$ cat config.mk
export PLATFORM = ihp-sg13g2
export DESIGN_NAME = line_buf_sched
export DESIGN_NICKNAME = d
export VERILOG_FILES = /design/src/rtl/line_buf_sched.sv
export SDC_FILE = /design/constraint.sdc
export NUM_CORES = 1
export LEC_CHECK = 0
export BUFFER_PORTS_ARGS = -buffer_cell sg13g2_buf_2
export CORE_MARGIN = 25
export CORE_UTILIZATION = 58
export DETAILED_ROUTE_END_ITERATION = 16
export PLACE_DENSITY = 0.87
export SYNTH_ARGS = -nofsm -noshare
export SYNTH_HDL_FRONTEND = slang
export SYNTH_SLANG_ARGS = --single-unit
$ cat constraint.sdc
create_clock -name clk -period 2.5 [get_ports clk]
set_clock_uncertainty 0.05 [all_clocks]
set_input_delay 0.5 -clock clk [delete_from_list [all_inputs] [get_ports clk]]
set_output_delay 0.5 -clock clk [all_outputs]
set_load 0.005 [all_outputs]
$ cat src/rtl/line_buf_sched.sv
// Sequencer for a cascade of line FIFOs forming a video line buffer: drives the FIFO
// enables and reset, tracks column/row, flags window validity and FIFO misuse.
// Optional level check: define LINE_BUF_SCHED_LEVEL_CHK_EN.
module line_buf_sched #(
  parameter int c_LINE_WIDTH = 640,
  parameter int c_NUM_LINES  = 2,
  parameter int c_COL_WIDTH  = 10,
  parameter int c_ROW_WIDTH  = 11,
  parameter int c_RD_LAT     = 1,
  parameter int c_FLUSH_CYC  = 2
) (
  input  logic                     clk,
  input  logic                     rst,
  input  logic                     sof,
  input  logic                     pix_vld,
  input  logic [c_NUM_LINES-1:0]   fifo_wfull,
  input  logic [c_NUM_LINES-1:0]   fifo_rempty,
  output logic [c_NUM_LINES-1:0]   fifo_w_en,
  output logic [c_NUM_LINES-1:0]   fifo_r_en,
  output logic                     fifo_rst,
  output logic [c_COL_WIDTH-1:0]   col,
  output logic [c_ROW_WIDTH-1:0]   row,
  output logic                     win_vld,
  output logic                     busy,
  output logic                     err_ovf,
  output logic                     err_udf,
  output logic                     err_drop
`ifdef LINE_BUF_SCHED_LEVEL_CHK_EN
  ,
  input  logic [c_NUM_LINES*(c_COL_WIDTH+1)-1:0] fifo_rd_level,
  output logic                                   err_lvl
`endif
);

  localparam int FW = $clog2(c_FLUSH_CYC + 1);

  typedef enum logic [1:0] {IDLE, FLUSH, FILL, RUN} state_t;

  state_t                  state, state_nxt;
  logic [c_COL_WIDTH-1:0]  col_q;
  logic [c_ROW_WIDTH-1:0]  row_q;
  logic [FW-1:0]           flush_cnt;
  logic [c_RD_LAT-1:0]     win_pipe;
  logic                    accept;
  logic                    wrap;

  // sof always wins over a coincident pixel
  assign accept = pix_vld & ~sof & ~rst & ((state == FILL) | (state == RUN));
  assign wrap   = accept & (col_q == c_COL_WIDTH'(c_LINE_WIDTH - 1));

  always_comb begin
    state_nxt = state;
    case (state)
      IDLE:  state_nxt = IDLE;
      FLUSH: if (flush_cnt == FW'(c_FLUSH_CYC - 1)) state_nxt = FILL;
      FILL:  if (wrap && row_q == c_ROW_WIDTH'(c_NUM_LINES - 1)) state_nxt = RUN;
      RUN:   state_nxt = RUN;
      default: state_nxt = IDLE;
    endcase
    if (sof) state_nxt = FLUSH;
  end

  always_ff @(posedge clk) begin
    if (rst) begin
      state     <= IDLE;
      col_q     <= '0;
      row_q     <= '0;
      flush_cnt <= '0;
    end else begin
      state <= state_nxt;
      if (sof) begin
        col_q     <= '0;
        row_q     <= '0;
        flush_cnt <= '0;
      end else begin
        if (state == FLUSH) flush_cnt <= flush_cnt + FW'(1);
        if (accept) begin
          if (wrap) begin
            col_q <= '0;
            if (row_q != '1) row_q <= row_q + c_ROW_WIDTH'(1);
          end else begin
            col_q <= col_q + c_COL_WIDTH'(1);
          end
        end
      end
    end
  end

  // Line k is written once line k-1 holds a full row, and read once it holds one itself
  always_comb begin
    fifo_w_en = '0;
    fifo_r_en = '0;
    for (int unsigned k = 0; k < c_NUM_LINES; k++) begin
      fifo_w_en[k] = accept & ((k == 0) || (row_q >= c_ROW_WIDTH'(k)));
      fifo_r_en[k] = accept & (row_q >= c_ROW_WIDTH'(k + 1));
    end
  end

  assign fifo_rst = rst | (state == FLUSH);
  assign busy     = (state != IDLE);
  assign col      = col_q;
  assign row      = row_q;
  assign win_vld  = win_pipe[c_RD_LAT-1];

  always_ff @(posedge clk) begin
    if (rst || sof) begin
      win_pipe <= '0;
    end else begin
      win_pipe[0] <= accept & (state == RUN);
      for (int unsigned i = 1; i < c_RD_LAT; i++) win_pipe[i] <= win_pipe[i-1];
    end
  end

  always_ff @(posedge clk) begin
    if (rst) begin
      err_ovf  <= 1'b0;
      err_udf  <= 1'b0;
      err_drop <= 1'b0;
    end else begin
      if (|(fifo_w_en & fifo_wfull)) err_ovf <= 1'b1;
      if (|(fifo_r_en & fifo_rempty)) err_udf <= 1'b1;
      if (pix_vld && (sof || state == IDLE || state == FLUSH)) err_drop <= 1'b1;
    end
  end

`ifdef LINE_BUF_SCHED_LEVEL_CHK_EN
  localparam int LW = c_COL_WIDTH + 1;

  logic chk_pend;
  logic lvl_bad;

  always_comb begin
    lvl_bad = 1'b0;
    for (int unsigned k = 0; k < c_NUM_LINES; k++)
      if (fifo_rd_level[k*LW +: LW] != LW'(c_LINE_WIDTH)) lvl_bad = 1'b1;
  end

  always_ff @(posedge clk) begin
    if (rst) begin
      chk_pend <= 1'b0;
      err_lvl  <= 1'b0;
    end else begin
      chk_pend <= ~sof & wrap & (state == RUN);
      if (chk_pend && lvl_bad) err_lvl <= 1'b1;
    end
  end
`endif

endmodule

==> metrics, run 1 <==
CP max-delay cell=nor4_1; Die X=about 120 um; total power=829 uW; WL/cell=22.2 um; number of core rows=17; final-report hold violation count=0; DRT Metal2 WL=2860 um; I/O Pins=39; worst slew pin tran=399 ps; Initial Util=between 60% and 70%; Critical Path RT=1950 ps; first-pass GRT wire length=8530 um; Seq/Total Area, Yosys=51.7%; port bufs=38; Final GP Congestion=0.532; finished layout cell area=3370 um^2; TAP cells=0; YS warnings=1; Critical Path Fanout Max=6; Placeable Area=4380 um^2; grt ovf=0; cells after synthesis=approximately 170; DR vias/cell=~5.5; starting DRC count in detailed routing=92; synthesis-stage register bit count=29; Leak=75.6 nW; Fmax=518 MHz; Metal3 routed WL=2380 um; CP Cell Sequence=or4_1 > nor4_1 > nand2b_1 > and2_1 > buf_2; CP arrival=1380 ps; Antenna Violating Nets Remaining=0; Antenna Cells=0; vias=1,323; DP Area=3270 um^2; post-synth cell types=27; outcome=finished, final reports clean; TritonCTS clock tree=built; nature of the critical path endpoint=output port; gr usage total=roughly 5.5%; Slew HR=84.1%; H-tree depth=3; 1st-pass router iterations=4; antenna violations before repair=0; Setup crit start kind=flip-flop; Die Y=119 um; Metal4 WL=approximately 120 um; clk sink count=29; final WL=5370 um; minimum clock period=between 1500 and 2000 ps; largest net degree at the start of global routing=9; # DRC=0; Max IR drop VDD=2690 uV; CTS Buffer Depth=2; post-cts resize count=0; ratio of cells with drive above 1 in the final layout=approximately a fifth; post-CTS setup buffers=0; Final period util=77.3%; setup TNS=0 ps; Worst path max stage delay=350 ps; Synth Area per Inst=16.6 um^2; Clock transition at path regs=50 ps; Final Setup Violations=0; max-fanout violation count=0; post-route insts no fill=242; synthesis-to-layout area growth=22.4%; CTS buffer count=9; CTS Hold Bufs=0; HP Class=flip-flop to flip-flop; final net count=249; Inst Count DP=230; RSZ-0062 raised after global routing=false; Max Cap Viol=0; dpl hpwl=~4400 um; die footprint=14,100 um^2; mapped cell area=2750 um^2; Clk Latency, worst-skew pair=230 ps; Slew Limit Fails=0; vias in the first global route=1,352; critical path class=flip-flop to output port; Root Buffer=buf_2; Power Dens Cells=246 nW/um^2
[layout by cell type, fill, tap and decap left out]
cell type / netlist / layout
a21oi_1: 12 / 12
buf_1: 4 / 4
nor2_1: 20 / 20
nor4_2: 1 / 1
tiehi: 1 / 29
nor2b_1: 4 / 4
dfrbpq_1: 29 / 29
or3_1: 6 / 6
nand4_1: 3 / 3
nor2_2: 1 / 1
inv_1: 8 / 11
nand2_1: 12 / 12
buf_2: 0 / 47
nand3_1: 6 / 6
xor2_1: 6 / 6
a22oi_1: 2 / 2
nor4_1: 3 / 3
or4_1: 2 / 2
and3_1: 2 / 2
or2_1: 4 / 4
and2_1: 8 / 8
nand2b_1: 5 / 5
o21ai_1: 8 / 8
xnor2_1: 5 / 5
a221oi_1: 3 / 3
mux2_1: 3 / 3
nor3_1: 6 / 6
[power breakdown]
part           internal, mW  total [mW]  switching [mW]
clock network        0.0739       0.175           0.101
registers             0.628       0.630         0.00167
logic               0.00907      0.0246          0.0155
[layer usage]
metal | up-vias | track usage (%) | part of all wire [%]
Metal5 | - | 0 | 0
Metal4 | 0 | 0 | 2.3
Metal3 | 20 | 8.52 | 44
Metal2 | 591 | 14.2 | 53
Metal1 | 712 | - | -
[state kept, by name (all words and copies together), names as in the netlist]
name	flops
err_udf	1
win_vld	1
row	11
col	10
err_ovf	1
state	2
flush_cnt	2
err_drop	1
[area by class of cell]
cell class	instances	area, um^2
Tie cell	29	210
Fill cell	207	1010
Multi-Input combinational cell	122	1220
Clock buffer	9	81.6
Sequential cell	29	1420
Inverter	8	43.5
Clock inverter	3	16.3
Timing Repair Buffer	42	374
[path summary, 6_finish.rpt]
kind	startpoint	endpoint	slack, ps	depth (start not counted)
setup / recovery	row[5]$_SDFFE_PP0P_	fifo_w_en[1]	570	5
hold / removal	err_drop$_SDFFE_PP0P_	err_drop$_SDFFE_PP0P_	250	2
setup reg to reg	col[4]$_SDFFE_PP0P_	row[1]$_SDFFE_PP0P_	1050	5
hold reg to reg	err_drop$_SDFFE_PP0P_	err_drop$_SDFFE_PP0P_	250	2
[critical path, delay by kind of cell (launching register included)]
kind          cells  cell delay (ps)
buf+inv           1               80
flops             1              220
simple gates      4              860
[cells in the mapped netlist]
cell type  instances  area [um^2]
a22oi_1            2         21.7
nand2_1           12         87.1
nand3_1            6         54.4
nor4_1             3         32.7
nor2_1            20          145
nand4_1            3         32.7
mux2_1             3         54.4
o21ai_1            8         72.6
xnor2_1            5         72.6
and3_1             2         25.4
nand2b_1           5         45.4
or3_1              6         76.2
nor3_1             6         54.4
nor2b_1            4         36.3
nor4_2             1         21.8
and2_1             8         72.6
buf_1              4         29.0
xor2_1             6         87.1
inv_1              8         43.5
a221oi_1           3         43.5
a21oi_1           12          109
or4_1              2         29.0
tiehi              1         7.26
buf_4              2         29.0
nor2_2             1         10.9
dfrbpq_1          29         1420
or2_1              4         36.3
[logic make-up after synthesis]
| group | Yosys count | synth area share (%) |
|---|---|---|
| mux | 3 | 1.98 |
| xor+xnor | 11 | 5.80 |
| other cells | 1 | 0.264 |
| compound gates | 25 | 8.97 |
| flops | 29 | 51.7 |
| buf+inv | 14 | 3.69 |
| simple gates | 83 | 27.6 |
[per-stage QoR]
step / hold WS, ps / util (%) / setup WS (ps)
floorplan: 218 / - / 858
global placement: 224 / 74.6 / 762
detailed placement: 242 / 74.6 / 712
CTS: 256 / 76.9 / 550
global route: 284 / 76.9 / 434
finish: 246 / 76.9 / 568
(Power assumes the default switching activity.)
==> run 2, diff against run 1 <==
Settings changed: CORE_UTILIZATION 58 to 48, PLACE_DENSITY 0.87 to 0.76.
Clock period 2.5 ns to 1.76 ns, I/O delays scaled along.
==> run 2 against run 1 <==
Routed wire length decreased by 4.9%. Sequential cell count unchanged. Non-clock buffer count up 4. Power up 54%.
==> metrics, run 2 (synthesis gave the netlist of run 1 again) <==
hold path start=err_drop$_SDFFE_PP0P_; vias=1,268 (-4.2%); CTS buffer count=9 (unchanged); Net Sw Frac=14.1% (-0.15 points); Metal4 WL=53 um (-57%); CTS Hold Bufs=0 (unchanged); Critical Path RT=1360 ps (-590 ps); Root Buffer=buf_4; port bufs=38 (unchanged); grt ovf=0 (unchanged); FF/Latch Area=1420 um^2 (unchanged); P_sw=181 uW (+53%); Die X=126 um (+5.8%); antenna violations before repair=0 (unchanged); post-CTS setup buffers=0 (unchanged); CTS Buffer Depth=2 (unchanged); Flop pwr share=70.1% (-5.8 points); Fmax=619 MHz; most frequent cells in the layout=38 x buf_2, 29 x dfrbpq_1, 29 x tiehi, 20 x nor2_1; power share of the clock group=27.3% (+6.2 points); H-tree depth=3 (unchanged); CP arrival=1210 ps (-170 ps); minimum clock period=1620 ps; Power Dens Cells=372 nW/um^2 (+51%); TAP cells=0 (unchanged); TritonCTS clock tree=built; Antenna Violating Nets Remaining=0 (unchanged); gr usage total=4.72% (-0.80 points); Setup crit start kind=flip-flop; final-report hold violation count=0 (unchanged); first-pass GRT wire length=8130 um (-4.7%); starting DRC count in detailed routing=49 (-47%); post-cts resize count=0 (unchanged); Pint=1.10 mW (+55%); worst reg-to-reg path cell count=5 (unchanged); R2R setup slack=420 ps (-630 ps); vias in the first global route=1,350 (-0.15%); clk sink count=29 (unchanged); Min-Delay Endpoint=err_drop$_SDFFE_PP0P_; Max Cap Viol=0 (unchanged); Placeable Area=5380 um^2 (+23%); ratio of cells with drive above 1 in the final layout=19.9% (-0.33 points); Leak=132 nW (+75%); Slew HR=86.3% (+2.2 points); HP Class=flip-flop to flip-flop; Critical Path Fanout Max=6 (unchanged); worst r2r src=state[1]$_SDFFE_PP0P_; leading cell type in the layout, fill and taps excluded=buf_2; Max IR drop VDD=2120 uV (-21%); I/O Pins=39 (unchanged); total power=1.28 mW (+54%); Final GP Congestion=0.509 (-4.4%); worst r2r dst=row[2]$_SDFFE_PP0P_; RSZ-0062 raised after global routing=false; Metal3 routed WL=2100 um (-12%); number of core rows=19 (+2); area of the multi-input gates=1220 um^2 (unchanged); die footprint=15,800 um^2 (+12%); WL/cell=20.8 um (-6.4%); setup TNS=0 ps (unchanged); DRT Metal2 WL=2950 um (+3.1%); Clock transition at path regs=40 ps (about the same); worst slew pin tran=344 ps (-55.3 ps); Filler Cells Inserted=298 (+44%); final WL=5110 um (-4.9%); outcome=finished, final reports clean; 1st-pass router iterations=4 (unchanged); DR vias/cell=5.15 (-5.7%); final net count=253 (+1.6%); Clk Latency, worst-skew pair=220 ps (about the same); number of flip-flops under the largest register name=11 (unchanged); dpl hpwl=4100 um (-5.8%); nature of the critical path endpoint=output port; critical path class=flip-flop to output port; Final Setup Violations=0 (unchanged); hold depth=2 (unchanged); Slew Limit Fails=0 (unchanged); largest net degree at the start of global routing=9 (unchanged); Final period util=~92%; Comb pwr share=2.7% (-0.3 points); Die Y=126 um (+5.8%); Initial Util=51.1% (-12 points); Antenna Cells=0 (unchanged); # DRC=0 (unchanged); max-fanout violation count=0 (unchanged); synthesis-to-layout area growth=25.3%
run 2: routing by layer:
layer | track usage [%] | up-vias | part of all wire, %
Metal1 | - | 718 | -
Metal2 | 12.2 | 536 | 58
Metal3 | 7.26 | 14 | 41
Metal4 | 0 | 0 | 1.0
Metal5 | 0 | - | 0
run 2: worst max-delay path, stage by stage, from the launching register on:
cell      delay, ps
dfrbpq_1        220
or4_1           220
nor4_1          200
nand2b_1        150
and2_1          120
buf_2            80
run 2: cell type report:
type / instances / share of cell area [%]
sequential: 29 / 41.2
multi-input combinational: 122 / 35.4
timing repair buffer: 46 / 11.7
tie: 29 / 6.11
clock buffer: 9 / 3.79
inverter: 8 / 1.26
clock inverter: 3 / 0.474
run 2: per-stage QoR:
step	hold WS, ps	setup slack (ps)	instance area (um^2)	cells	util, %
3_5_place_dp	226	203	3300	234	61.3
6_report	235	144	3450	246	64.1
4_1_cts	237	123	3450	246	64.1
5_1_grt	249	31.0	3450	246	64.1
2_1_floorplan	218	366	2950	194	-
3_3_place_gp	225	226	3300	234	61.3
run 2: how the worst max path moves through the flow:
stage,end,startpoint,cells after the start,slack (ps)
after floorplan,state[0]$_SDFFE_PP0P_,sof,7,370
after global placement,col[5]$_SDFFE_PP0P_,rst,7,230
after detailed placement,col[5]$_SDFFE_PP0P_,rst,7,200
after CTS,fifo_r_en[0],row[5]$_SDFFE_PP0P_,5,120
after global routing,fifo_r_en[0],row[5]$_SDFFE_PP0P_,5,30
final,fifo_r_en[0],row[5]$_SDFFE_PP0P_,5,140
run 2: power groups by stage:
stage | Clock, mW | Sequential (mW) | Combinational (mW)
2_1_floorplan | 0 | 0.906 | 0.0201
3_3_place_gp | 0 | 0.907 | 0.0333
3_5_place_dp | 0 | 0.907 | 0.0336
4_1_cts | 0.360 | 0.897 | 0.0337
5_1_grt | 0.389 | 0.896 | 0.0392
6_report | 0.349 | 0.897 | 0.0341
==> run 3, diff against run 2 <==
Settings changed: CORE_MARGIN 25 to 17, PLACE_DENSITY 0.76 to 0.87.
==> run 3 against run 2 <==
First-iteration DRC count grew 96%. Highest routed layer unchanged. Clock-buffer cell count is the same. Sequential power is essentially flat. Largest cell class unchanged. Register-to-register slack lost 100 ps.
==> metrics, run 3 (synthesis gave the netlist of run 1 again) <==
1st-pass router iterations=4 (unchanged); minimum clock period=1580 ps (-38.9 ps); post-cts resize count=0 (unchanged); Leak=135 nW (+2.1%); Die X=110 um (-13%); Max Cap Viol=0 (unchanged); Antenna Violating Nets Remaining=0 (unchanged); Fmax=634 MHz (+2.5%); Critical Path Fanout Max=6 (unchanged); WL/cell=20.6 um (-0.71%); Clk Latency, worst-skew pair=220 ps (about the same); die footprint=12,000 um^2 (-24%); Max IR drop VDD=4650 uV (+120%); Inst Count DP=231 (-1.3%); Placeable Area=5410 um^2 (+0.64%); worst reg-to-reg path cell count=5 (unchanged); busiest grt layer=Metal2; number of core rows=19 (unchanged); final WL=5010 um (-1.9%); core occupancy in the finished layout=63.3% (-0.81 points); Hold WS=240 ps (+5.67 ps); Metal3 routed WL=1940 um (-7.5%); vias in the first global route=1,349 (-0.074%); DRT Metal2 WL=3000 um (+1.6%); Clock transition at path regs=40 ps (about the same); R2R setup slack=320 ps (-100 ps); Final period util=89.6% (-2.2 points); ratio of cells with drive above 1 in the final layout=20.2% (+0.25 points); worst r2r src=col[4]$_SDFFE_PP0P_; grt ovf=0 (unchanged); Final Setup Violations=0 (unchanged); Metal2 GRT Util=18.0% (+5.8 points); Die Y=110 um (-13%); first-pass GRT wire length=8270 um (+1.7%); Slew HR=85.9% (-0.35 points); Critical Path RT=1360 ps (about the same); TritonCTS clock tree=built; CTS buffer count=9 (unchanged); H-tree depth=3 (unchanged); DR vias/cell=5.29 (+2.7%); CTS Hold Bufs=0 (unchanged); clk sink count=29 (unchanged); most frequent cells in the layout=38 x buf_2, 29 x dfrbpq_1, 29 x tiehi, 20 x nor2_1; final-report hold violation count=0 (unchanged); antenna violations before repair=0 (unchanged); CP arrival=1180 ps (-30 ps); Root Buffer=buf_4; worst r2r dst=row[2]$_SDFFE_PP0P_; Comb pwr share=2.7% (about the same); Power Dens Cells=373 nW/um^2 (+0.42%); Final GP Congestion=0.472 (-7.2%); P_sw=178 uW (-1.3%); nature of the critical path endpoint=output port; # DRC=0 (unchanged); max-fanout violation count=0 (unchanged); final net count=250 (-1.2%); post-CTS setup buffers=0 (unchanged); outcome=finished, final reports clean; start point of the critical path=row[5]$_SDFFE_PP0P_; Metal4 Track Usage GR=0% (unchanged); crit path to=fifo_w_en[1]; leading cell type in the layout, fill and taps excluded=buf_2; gr usage total=6.33% (+1.6 points); largest net degree at the start of global routing=9 (unchanged); Net Sw Frac=14.0% (-0.16 points); synthesis-to-layout area growth=24.5%; dpl hpwl=4030 um (-1.8%); HP Class=flip-flop to flip-flop; setup TNS=0 ps (unchanged); vias=1,286 (+1.4%); Slew Limit Fails=0 (unchanged); I/O Pins=39 (unchanged); power share of the clock group=27.1% (-0.2 points); post-route insts no fill=243 (-1.2%); number of flip-flops under the largest register name=11 (unchanged); Flop pwr share=70.2% (about the same); starting DRC count in detailed routing=96 (+96%); worst slew pin tran=353 ps (+8.79 ps); TAP cells=0 (unchanged); Antenna Cells=0 (unchanged); port bufs=38 (unchanged); Initial Util=50.8% (-0.33 points); Setup crit start kind=flip-flop; Pint=1.10 mW (about the same); CTS Buffer Depth=2 (unchanged); grt Metal3 use=8.62% (+1.4 points); Metal4 WL=65 um (+23%); critical path class=flip-flop to output port; RSZ-0062 raised after global routing=false
[run 3: metrics by stage]
stage / worst slack [ps] / area [um^2] / total power [mW]
2_1_floorplan: 366 / 2950 / 0.926
3_3_place_gp: 185 / 3280 / 0.939
3_5_place_dp: 111 / 3280 / 0.940
4_1_cts: 146 / 3420 / 1.29
5_1_grt: 61.2 / 3420 / 1.32
6_report: 183 / 3420 / 1.28
[run 3: cell type report]
type                       instances  area [um^2]
fill                             305         1990
sequential                        29         1420
multi-input combinational        122         1220
timing repair buffer              43          381
tie                               29          210
clock buffer                       9          131
inverter                           8         43.5
clock inverter                     3         16.3
[run 3: power groups by stage]
| stage | Clock, mW | Sequential [mW] | Combinational (mW) |
|---|---|---|---|
| 4_1_cts | 0.357 | 0.897 | 0.0330 |
| 3_3_place_gp | 0 | 0.907 | 0.0322 |
| 3_5_place_dp | 0 | 0.907 | 0.0330 |
| 2_1_floorplan | 0 | 0.906 | 0.0201 |
| 5_1_grt | 0.386 | 0.896 | 0.0393 |
| 6_report | 0.347 | 0.897 | 0.0340 |
[run 3: worst max-delay path, stage by stage (launching register included)]
cell and delay (ps):
dfrbpq_1 220, or4_1 220, nor4_1 200, nand2b_1 140, and2_1 110, buf_2 80
[run 3: routing by layer]
metal	share of wire, %	vias to the layer above
Metal1	-	719
Metal2	60	559
Metal3	39	8
Metal4	1.3	0
Metal5	0	-
[run 3: worst min-delay path by stage]
stage                                      from                     to  slack, ps  cells after the start
after floorplan           err_drop$_SDFFE_PP0P_  err_drop$_SDFFE_PP0P_        220                      2
after global placement    err_drop$_SDFFE_PP0P_  err_drop$_SDFFE_PP0P_        230                      2
after detailed placement  err_drop$_SDFFE_PP0P_  err_drop$_SDFFE_PP0P_        240                      2
after CTS                                   rst  state[0]$_SDFFE_PP0P_        240                      2
after global routing              fifo_wfull[1]   err_ovf$_SDFFE_PP0P_        240                      3
final                     err_drop$_SDFFE_PP0P_  err_drop$_SDFFE_PP0P_        240                      2
